===== src/rtl/record_sequencer.sv =====
// Recording sequencer: captures ADC samples into consecutive SRAM words,
// with pause, stop and memory-full handling.
module record_sequencer #(
    parameter int              ADDR_W   = 20,
    parameter logic [ADDR_W-1:0] MAX_ADDR = 20'hFFFFF
) (
    input  logic              i_BCLK,
    input  logic              i_rst,
    input  logic              i_start,
    input  logic              i_pause,
    input  logic              i_stop,
    input  logic              i_sample_valid,
    input  logic [15:0]       i_sample,
    output logic              o_record,
    output logic [ADDR_W-1:0] o_SRAM_ADDR,
    output logic [15:0]       o_SRAM_DQ,
    output logic              o_SRAM_WE_N,
    output logic [ADDR_W:0]   o_length,
    output logic              o_full,
    output logic [2:0]        o_state
);

    typedef enum logic [2:0] {
        S_IDLE    = 3'd0,
        S_CAPTURE = 3'd1,
        S_WRITE   = 3'd2,
        S_PAUSE   = 3'd3,
        S_DONE    = 3'd4
    } state_t;

    localparam logic [ADDR_W-1:0] ADDR_ONE = {{(ADDR_W-1){1'b0}}, 1'b1};
    localparam logic [ADDR_W:0]   LEN_ONE  = {{ADDR_W{1'b0}}, 1'b1};

    state_t state;

    assign o_state = state;

    // Write lasts a single cycle, so a stop/pause arriving during it is
    // simply applied on the transition out of S_WRITE.
    always_ff @(posedge i_BCLK) begin
        if (i_rst) begin
            state       <= S_IDLE;
            o_record    <= 1'b0;
            o_SRAM_WE_N <= 1'b1;
            o_SRAM_ADDR <= '0;
            o_SRAM_DQ   <= '0;
            o_length    <= '0;
            o_full      <= 1'b0;
        end else begin
            case (state)
                S_IDLE, S_DONE: begin
                    o_SRAM_WE_N <= 1'b1;
                    if (i_start) begin
                        state       <= S_CAPTURE;
                        o_record    <= 1'b1;
                        o_SRAM_ADDR <= '0;
                        o_length    <= '0;
                        o_full      <= 1'b0;
                    end
                end
                S_CAPTURE: begin
                    if (i_stop) begin
                        state    <= S_DONE;
                        o_record <= 1'b0;
                    end else if (i_pause) begin
                        state    <= S_PAUSE;
                        o_record <= 1'b0;
                    end else if (i_sample_valid) begin
                        state       <= S_WRITE;
                        o_SRAM_DQ   <= i_sample;
                        o_SRAM_WE_N <= 1'b0;
                    end
                end
                S_WRITE: begin
                    o_SRAM_WE_N <= 1'b1;
                    o_length    <= o_length + LEN_ONE;
                    // The address stays parked at MAX_ADDR once memory is full.
                    if (o_SRAM_ADDR == MAX_ADDR) begin
                        state    <= S_DONE;
                        o_full   <= 1'b1;
                        o_record <= 1'b0;
                    end else begin
                        o_SRAM_ADDR <= o_SRAM_ADDR + ADDR_ONE;
                        if (i_stop) begin
                            state    <= S_DONE;
                            o_record <= 1'b0;
                        end else if (i_pause) begin
                            state    <= S_PAUSE;
                            o_record <= 1'b0;
                        end else begin
                            state <= S_CAPTURE;
                        end
                    end
                end
                S_PAUSE: begin
                    o_SRAM_WE_N <= 1'b1;
                    if (i_stop) begin
                        state <= S_DONE;
                    end else if (i_pause) begin
                        state    <= S_CAPTURE;
                        o_record <= 1'b1;
                    end
                end
                default: begin
                    state       <= S_IDLE;
                    o_record    <= 1'b0;
                    o_SRAM_WE_N <= 1'b1;
                end
            endcase
        end
    end

endmodule

===== config.mk =====
export PLATFORM = asap7
export DESIGN_NAME = record_sequencer
export DESIGN_NICKNAME = d
export VERILOG_FILES = /design/src/rtl/record_sequencer.sv
export SDC_FILE = /design/constraint.sdc
export NUM_CORES = 1
export LEC_CHECK = 0
export BUFFER_PORTS_ARGS = -buffer_cell BUFx2_ASAP7_75t_R
export CORE_MARGIN = 0.75
export CORE_UTILIZATION = 55
export CORNER = TC
export DETAILED_ROUTE_END_ITERATION = 10
export PLACE_DENSITY = 0.82
export SLEW_MARGIN = 20
export SYNTH_ARGS = -nofsm -noshare
export SYNTH_HDL_FRONTEND = slang
export SYNTH_SLANG_ARGS = --single-unit

===== constraint.sdc =====
# times in ps, capacitances in fF
create_clock -name i_BCLK -period 340 [get_ports i_BCLK]
set_clock_uncertainty 5 [all_clocks]
set_input_delay 51 -clock i_BCLK [delete_from_list [all_inputs] [get_ports i_BCLK]]
set_output_delay 51 -clock i_BCLK [all_outputs]
set_load 0.5 [all_outputs]

---- After elaboration in Yosys (flattened, before gate mapping) ----
Index checks and enable logic that the tools add are counted.
cells by class
  add/subtract/negate cells ............... 2
  $mul .................................... 0
  divide/modulo/power cells ............... 0
  magnitude comparators ................... 0
  equal/unequal tests ..................... 12
  shift operators ......................... 0
  mux-type cells .......................... 25
  bitwise operators ....................... 3
  reduce and logical (&&, ||, !) cells .... 11
operator list
  kind                                                                   number
  21-bit case mux with 2 select lines                                    1
  20-bit 2-to-1 mux                                                      2
  20-bit case mux with 2 select lines                                    1
  3-bit 2-to-1 mux                                                       8
  21-bit by 1-bit adder with 21-bit output, second input constant        1
  21-bit 2-to-1 mux                                                      1
  20-bit by 1-bit adder with 20-bit output, second input constant        1
  20-bit equality test, second input constant                            1
  3-bit AND reduction                                                    5
  3-bit case mux with 4 select lines                                     1
  2-bit != test, second input constant                                   5
  1-bit 2-to-1 mux                                                       8
  3-bit by 2-bit equality test with 1-bit output, second input constant  2
  4-bit != test, second input constant                                   1
  1-bit case mux with 4 select lines                                     1
  4-bit AND reduction                                                    1
  2-bit OR reduction                                                     2
  3-bit by 1-bit equality test with 1-bit output, second input constant  1
  3-bit equality test, second input constant                             1
  3-bit zero test                                                        1
  3-bit != test, second input constant                                   1
  1-bit inverter                                                         3
  2-bit 2-to-1 mux                                                       1
  1-bit case mux with 2 select lines                                     1
  2 further kinds                                                        2
word-level totals
  register bits after elaboration ......... 63
  latch bits .............................. 0
  bits in writable memories ............... 0
  memory bits (read-only) ................. 0
  logic and storage cells ................. 60
  memories ................................ 0

---- Longest topological paths before layout ----
Gate-level depths: netlist (run 1).
  depth in word-level cells ............... 4
  depth in mapped cells ................... 8
  depth with buffers taken out ............ 5

---- Worst setup path before layout (run 1) ----
OpenSTA, ideal clock, no wires.
  kind .................................... register -> register
  start point ............................. register o_SRAM_ADDR[2]
  end point ............................... register o_SRAM_ADDR[8]
  setup time .............................. 20.2 ps
  arrival ................................. 302.2 ps
  path slack .............................. 12.7 ps
  cell stages (with the launch flop) ...... 9
  clock period less this slack ............ 327.3 ps
  path through ............................ DFFHQNx1 -> OR5x1 -> BUFx6f -> OR4x1 -> BUFx6f -> OA211x2 -> BUFx6f -> NAND3x1 -> AND3x2
between the ends
  cells in the longest elaborated chain, start to end .. 3
  elaborated cells on any way between the ends .. 6
  classes of those cells .................. 1 x add/sub; 2 x eq/ne; 2 x mux; 1 x reduce/logical
ends and longest elaborated chain
  item                                                                                     RTL line  RTL
  start, declared                                                                          15        output logic [ADDR_W-1:0] o_SRAM_ADDR,
  start signal, assigned                                                                   83        o_SRAM_ADDR <= o_SRAM_ADDR + ADDR_ONE;
  20-bit by 1-bit adder with 20-bit output / 20-bit equality test (equally long branches)  83, 78
  20-bit 2-to-1 mux / 2-bit != test (equally long branches)                                n/a
  20-bit case mux with 2 select lines / 3-bit AND reduction (equally long branches)        n/a
Parallel ways exist; a longest one is shown, timed or not. The select of a mux whose other input is x is not followed.
A chain may end at the register's enable or synchronous reset.

---- Worst setup path in the final report (run 1) ----
  start point ............................. register o_SRAM_ADDR[11]
  end point ............................... register o_SRAM_ADDR[14]
Same word-level chain as after synthesis.

==> qor.yml, run 1 <==
status:
  status: "completed"
routing:
  wl_m3_um: 454
  post-route-drc-count: 0
  wl_m2_um: 330
  top_layer: "M5"
  wl_um: 911
  wl_m4_um: 82
  wl_per_cell_um: 1.66
  firstDrtPassIters: 4
  drtIter0Drc: 132
  vias: 3711
  routed_via_density: 6.76
  final_antenna_net_count: 0
synthesis:
  synth_flop_cell: "DFFHQNx1"
  syn_inst: 384
  synth_top_area_share_pct: 39.3
  synth_area_per_cell_sq_um: 0.122
  netlist_top_cells_area: "DFFHQNx1 (39%), OA211x2 (7.0%), INVx1 (6.5%)"
  syn_nets: 406
  ys_seq_elements: 63
  yosys_warnings: 1
  seq_area_frac_synth_pct: 39.3
  yosysUniqueCellTypes: 30
  synth_top_cell_by_area: "DFFHQNx1"
  synthArstFlopShare_pct: 0
  mappedNetlistArea_sq_um: 46.8
final_layout:
  layout-drive-gt1-share_pct: 37.9
  layout_commonest_cell: "BUFx2"
  syn2layout_area_growth_pct: 22.5
  final_cell_mix: "BUFx2 (94), INVx1 (70), DFFHQNx1 (63)"
  fin_nets: 500
  antenna_cells: 0
floorplanning:
  start_util_pct: 57.2
  dieWidth_um: 10.7
  die_area_sq_um: 115
  coreArea_sq_um: 81.8
  fp.dieH_um: 10.7
  io-pin-count: 85
  rows: 33
global_route:
  grt_max_degree: 33
  grt-ovfl-total: 0
  track_usage_pct: 9.95
  grt_pass1_vias: 3465
  grt_pass1_wl_mm: 1.47
clocking:
  ctsLongestPathBuffers: 2
  insertion_delay_ps: 63
  post_cts_resized: 0
  cts_setup_buffers: 0
  postCtsHoldBufs: 0
  cts_tree: "built"
  cts_sinks: 63
  cts_root_buf: "BUFx2"
  path_clk_slew_ps: 36
  numCtsBuffers: 9
  htree_levels: 3
worst_setup_path:
  cp.required_ps: 384
  cp-end-kind: "register"
  cp.arrival_ps: 364
  worstSetupPathType: "register to register"
  path_max_fanout: 8
  critPathLaunchType: "register"
timing:
  tightestPinTransition_ps: 77.8
  finalCritPeriodShare_pct: 94.2
  slew_violations: 0
  holdWs_ps: 8.47
  hold_viol: 0
  fmax_mhz: 3120
  period_minus_slack_ps: 320
  relSlewSlack_pct: 75.7
  setup_violations: 0
  rsz0062_at_grt: "false"
  fin_tns_setup_ps: 0
power:
  pwr_density_cell_nw_per_um2: 8370
  leakage_uw: 0.0570
  ir_drop_v: 0.00368
place:
  place_congestion: 0.556
  port_buffers: 84
  dpl.hpwl_um: 669
hold_path:
  hp-class: "primary input to register"
run:
  drv_cap: 0
-- worst max-delay path, stage by stage (launching register included) --
cell      delay [ps]
DFFHQNx1          59
OR5x2             66
OR4x1             63
OAI21x1           45
OR5x1             39
AND3x2            29
-- per-layer routing --
| metal | vias to the layer above | GRT usage (%) |
|---|---|---|
| M1 | 1483 | - |
| M2 | 1938 | 22.1 |
| M3 | 227 | 19.7 |
| M4 | 63 | 2.99 |
| M5 | 0 | 3.91 |
| M6 | 0 | 0 |
| M7 | - | 0 |
-- sequential cells by signal (all words and copies together), names as in the netlist --
register,cells
o_SRAM_ADDR,20
o_SRAM_DQ,16
o_SRAM_WE_N,1
o_full,1
o_length,21
o_record,1
o_state,3
-- cells in the mapped netlist, types with 3 or more instances --
library cell,n
OA21x2,12
AOI21x1,13
OA211x2,28
AND2x2,9
OR5x1,6
AND3x1,17
BUFx2,15
NOR3x1,3
AO21x1,22
NAND3x1,3
OAI21x1,13
BUFx6f,4
DFFHQNx1,63
NOR2x1,15
NAND2x1,29
OR4x1,13
OR2x2,8
OR3x1,26
INVx1,70
-- per-stage QoR --
step	total power [uW]	setup WS, ps	util (%)	std cells	area, sq um
2_1_floorplan	258	12.7	-	384	46.8
3_3_place_gp	268	26.5	67.0	533	54.8
3_5_place_dp	269	20.6	67.0	533	54.8
4_1_cts	480	21.5	70.0	549	57.3
5_1_grt	490	9.42	70.0	549	57.3
6_report	480	19.9	70.0	549	57.3
-- layout make-up --
class	count	area, sq um
clock buffers	15	2.36
clock inverters	1	0.0729
fillers	470	24.5
inverters	70	3.06
multi-input cells	231	23.6
flip-flops and latches	63	18.4
well taps	66	1.92
repair buffers	103	7.90
-- where the power goes --
part | switching (uW) | total, uW | internal (uW)
registers | 2.21 | 223 | 221
logic | 20.0 | 36.0 | 16.0
clock network | 85.5 | 221 | 135
total | 108 | 480 | 372
-- worst paths after layout --
kind                                 from                           end  slack (ps)  depth (start not counted)
min reg2reg           o_full$_SDFFE_PP0P_           o_full$_SDFFE_PP0P_          48                          1
max reg2reg  o_SRAM_ADDR[11]$_SDFFE_PP0P_  o_SRAM_ADDR[14]$_SDFFE_PP0P_          20                          5
min                           i_sample[7]     o_SRAM_DQ[7]$_SDFFE_PP0P_           8                          2
max          o_SRAM_ADDR[11]$_SDFFE_PP0P_  o_SRAM_ADDR[14]$_SDFFE_PP0P_          20                          5
-- cells by family after synthesis --
logic type | count (synthesis) | synth area share (%)
simple gates | 134 | 27.1
compound gates | 94 | 22.2
buf+inv | 90 | 10.3
xor+xnor | 3 | 1.09
flops | 63 | 39.3
No activity file was read; power rests on OpenSTA's default activity.
==> inputs of run 2 (changes only) <==
--- a/config.mk
+++ b/config.mk
@@ -7,10 +7,9 @@
 export LEC_CHECK = 0
 export BUFFER_PORTS_ARGS = -buffer_cell BUFx2_ASAP7_75t_R
 export CORE_MARGIN = 0.75
-export CORE_UTILIZATION = 55
+export CORE_UTILIZATION = 40
 export CORNER = TC
 export DETAILED_ROUTE_END_ITERATION = 10
-export PLACE_DENSITY = 0.82
 export SLEW_MARGIN = 20
 export SYNTH_ARGS = -nofsm -noshare
 export SYNTH_HDL_FRONTEND = slang
==> qor.yml, run 2 (synthesis gave the netlist of run 1 again) <==
status:
  status: "completed"
floorplanning:
  start_util_pct: 41.1
  rows: 39
  die_area_sq_um: 152
  fp.dieH_um: 12.3
  io-pin-count: 85
  dieWidth_um: 12.3
  coreArea_sq_um: 114
clocking:
  cts_root_buf: "BUFx4"
  htree_levels: 3
  postCtsHoldBufs: 0
  numCtsBuffers: 9
  insertion_delay_ps: 62
  cts_setup_buffers: 0
  post_cts_resized: 0
  cts_sinks: 63
  ctsLongestPathBuffers: 2
  cts_tree: "built"
  path_clk_slew_ps: 22
place:
  place_congestion: 0.547
  port_buffers: 84
  post-place-ws_ps: 15.9
  dpl.hpwl_um: 711
worst_setup_path:
  cpLargestDelayFamily: "simple AND/OR/NAND/NOR gates"
  cp.depth: 5
  cp-end-kind: "register"
  critPathLaunchType: "register"
  r2r_cells: 5
  r2r-start: "o_SRAM_ADDR[9]$_SDFFE_PP0P_"
  cp.arrival_ps: 365
  path_max_fanout: 8
  r2r_end: "o_SRAM_ADDR[14]$_SDFFE_PP0P_"
  crit_path_top_delay_cell: "OR5x2"
  reg2reg_slack_ps: 19
  worstSetupPathType: "register to register"
  max_stage_delay_ps: 65
  cp.required_ps: 384
  worst-path-buf-inv: 0
  worstPathCellList: "OR5x2 > OR4x1 > OAI21x1 > OR5x1 > AND3x2"
timing:
  finalCritPeriodShare_pct: 94.4
  setup_violations: 0
  hold_viol: 0
  slew_violations: 0
  fmax_mhz: 3110
  period_minus_slack_ps: 321
  relSlewSlack_pct: 74.7
  setup_slack_ps: 18.9
  tightestPinTransition_ps: 81.0
  fin_tns_setup_ps: 0
  rsz0062_at_grt: "false"
routing:
  drtIter0Drc: 111
  firstDrtPassIters: 4
  post-route-drc-count: 0
  wl_per_cell_um: 1.71
  final_antenna_net_count: 0
  wl_m4_um: 75
  wl_m2_um: 388
  routed_via_density: 6.42
  wl_um: 962
  vias: 3609
  wl_m3_um: 454
  top_layer: "M5"
power:
  leakage_uw: 0.0565
  ir_drop_v: 0.00363
  pwr_density_cell_nw_per_um2: 7960
global_route:
  grt_max_degree: 33
  grt_pass1_wl_mm: 1.57
  grt_pass1_vias: 3500
  track_usage_pct: 8.04
  grt-ovfl-total: 0
final_layout:
  multi_input_area_sq_um: 23.6
  final_cell_mix: "BUFx2 (86), INVx1 (70), DFFHQNx1 (63)"
  largestRegisters: "o_length: 21 flops, o_SRAM_ADDR: 20 flops, o_SRAM_DQ: 16 flops"
  fill_cells: 639
  top_register: "o_length"
  ff_latch_area_sq_um: 18.4
  fin_nets: 501
  antenna_cells: 0
  largest_reg_flops: 21
  layout_commonest_cell: "BUFx2"
  layout-drive-gt1-share_pct: 38.0
  syn2layout_area_growth_pct: 22.6
hold_path:
  min_delay_path_depth: 2
  hp-start: "i_sample[2]"
  whs_endpoint: "o_SRAM_DQ[2]$_SDFFE_PP0P_"
  hp-class: "primary input to register"
run:
  drv_cap: 0
[run 2: worst max-delay path by stage]
stage | from | to | slack (ps)
floorplan | o_SRAM_ADDR[2]$_SDFFE_PP0P_ | o_SRAM_ADDR[8]$_SDFFE_PP0P_ | 13
global placement | o_SRAM_ADDR[9]$_SDFFE_PP0P_ | o_SRAM_ADDR[8]$_SDFFE_PP0P_ | 21
detailed placement | o_SRAM_ADDR[9]$_SDFFE_PP0P_ | o_SRAM_ADDR[8]$_SDFFE_PP0P_ | 16
CTS | o_SRAM_ADDR[9]$_SDFFE_PP0P_ | o_SRAM_ADDR[8]$_SDFFE_PP0P_ | 20
global route | o_SRAM_ADDR[9]$_SDFFE_PP0P_ | o_SRAM_ADDR[8]$_SDFFE_PP0P_ | 10
finish | o_SRAM_ADDR[9]$_SDFFE_PP0P_ | o_SRAM_ADDR[14]$_SDFFE_PP0P_ | 19
[run 2: per-layer routing]
metal,track usage [%],vias to the layer above
M1,-,1485
M2,18.6,1858
M3,15.3,198
M4,2.23,68
M5,3.25,0
M6,0,0
M7,0,-
[run 2: area by class of cell]
class,instances,area share (%)
inverters,70,5.34
multi-input cells,231,41.1
clock buffers,16,3.74
well taps,78,3.97
flip-flops and latches,63,32.0
repair buffers,104,13.8
[run 2: through the flow]
stage | area (sq um) | cells | power, uW | util, % | hold slack, ps
floorplan | 46.8 | 384 | 258 | - | 47.0
global placement | 55.2 | 546 | 269 | 48.5 | 48.6
detailed placement | 55.2 | 546 | 269 | 48.5 | 49.6
CTS | 57.3 | 562 | 459 | 50.4 | 12.2
global route | 57.3 | 562 | 469 | 50.4 | 9.62
finish | 57.3 | 562 | 457 | 50.4 | 13.5
[run 2: report_power, final]
part | switching [uW] | internal [uW]
registers | 1.90 | 221
logic | 20.4 | 16.0
clock network | 79.3 | 117
[run 2: worst register-to-register path, stage delays in order, from the launching register on]
cell	delay, ps
DFFHQNx1	62
OR5x2	66
OR4x1	61
OAI21x1	45
OR5x1	40
AND3x2	30
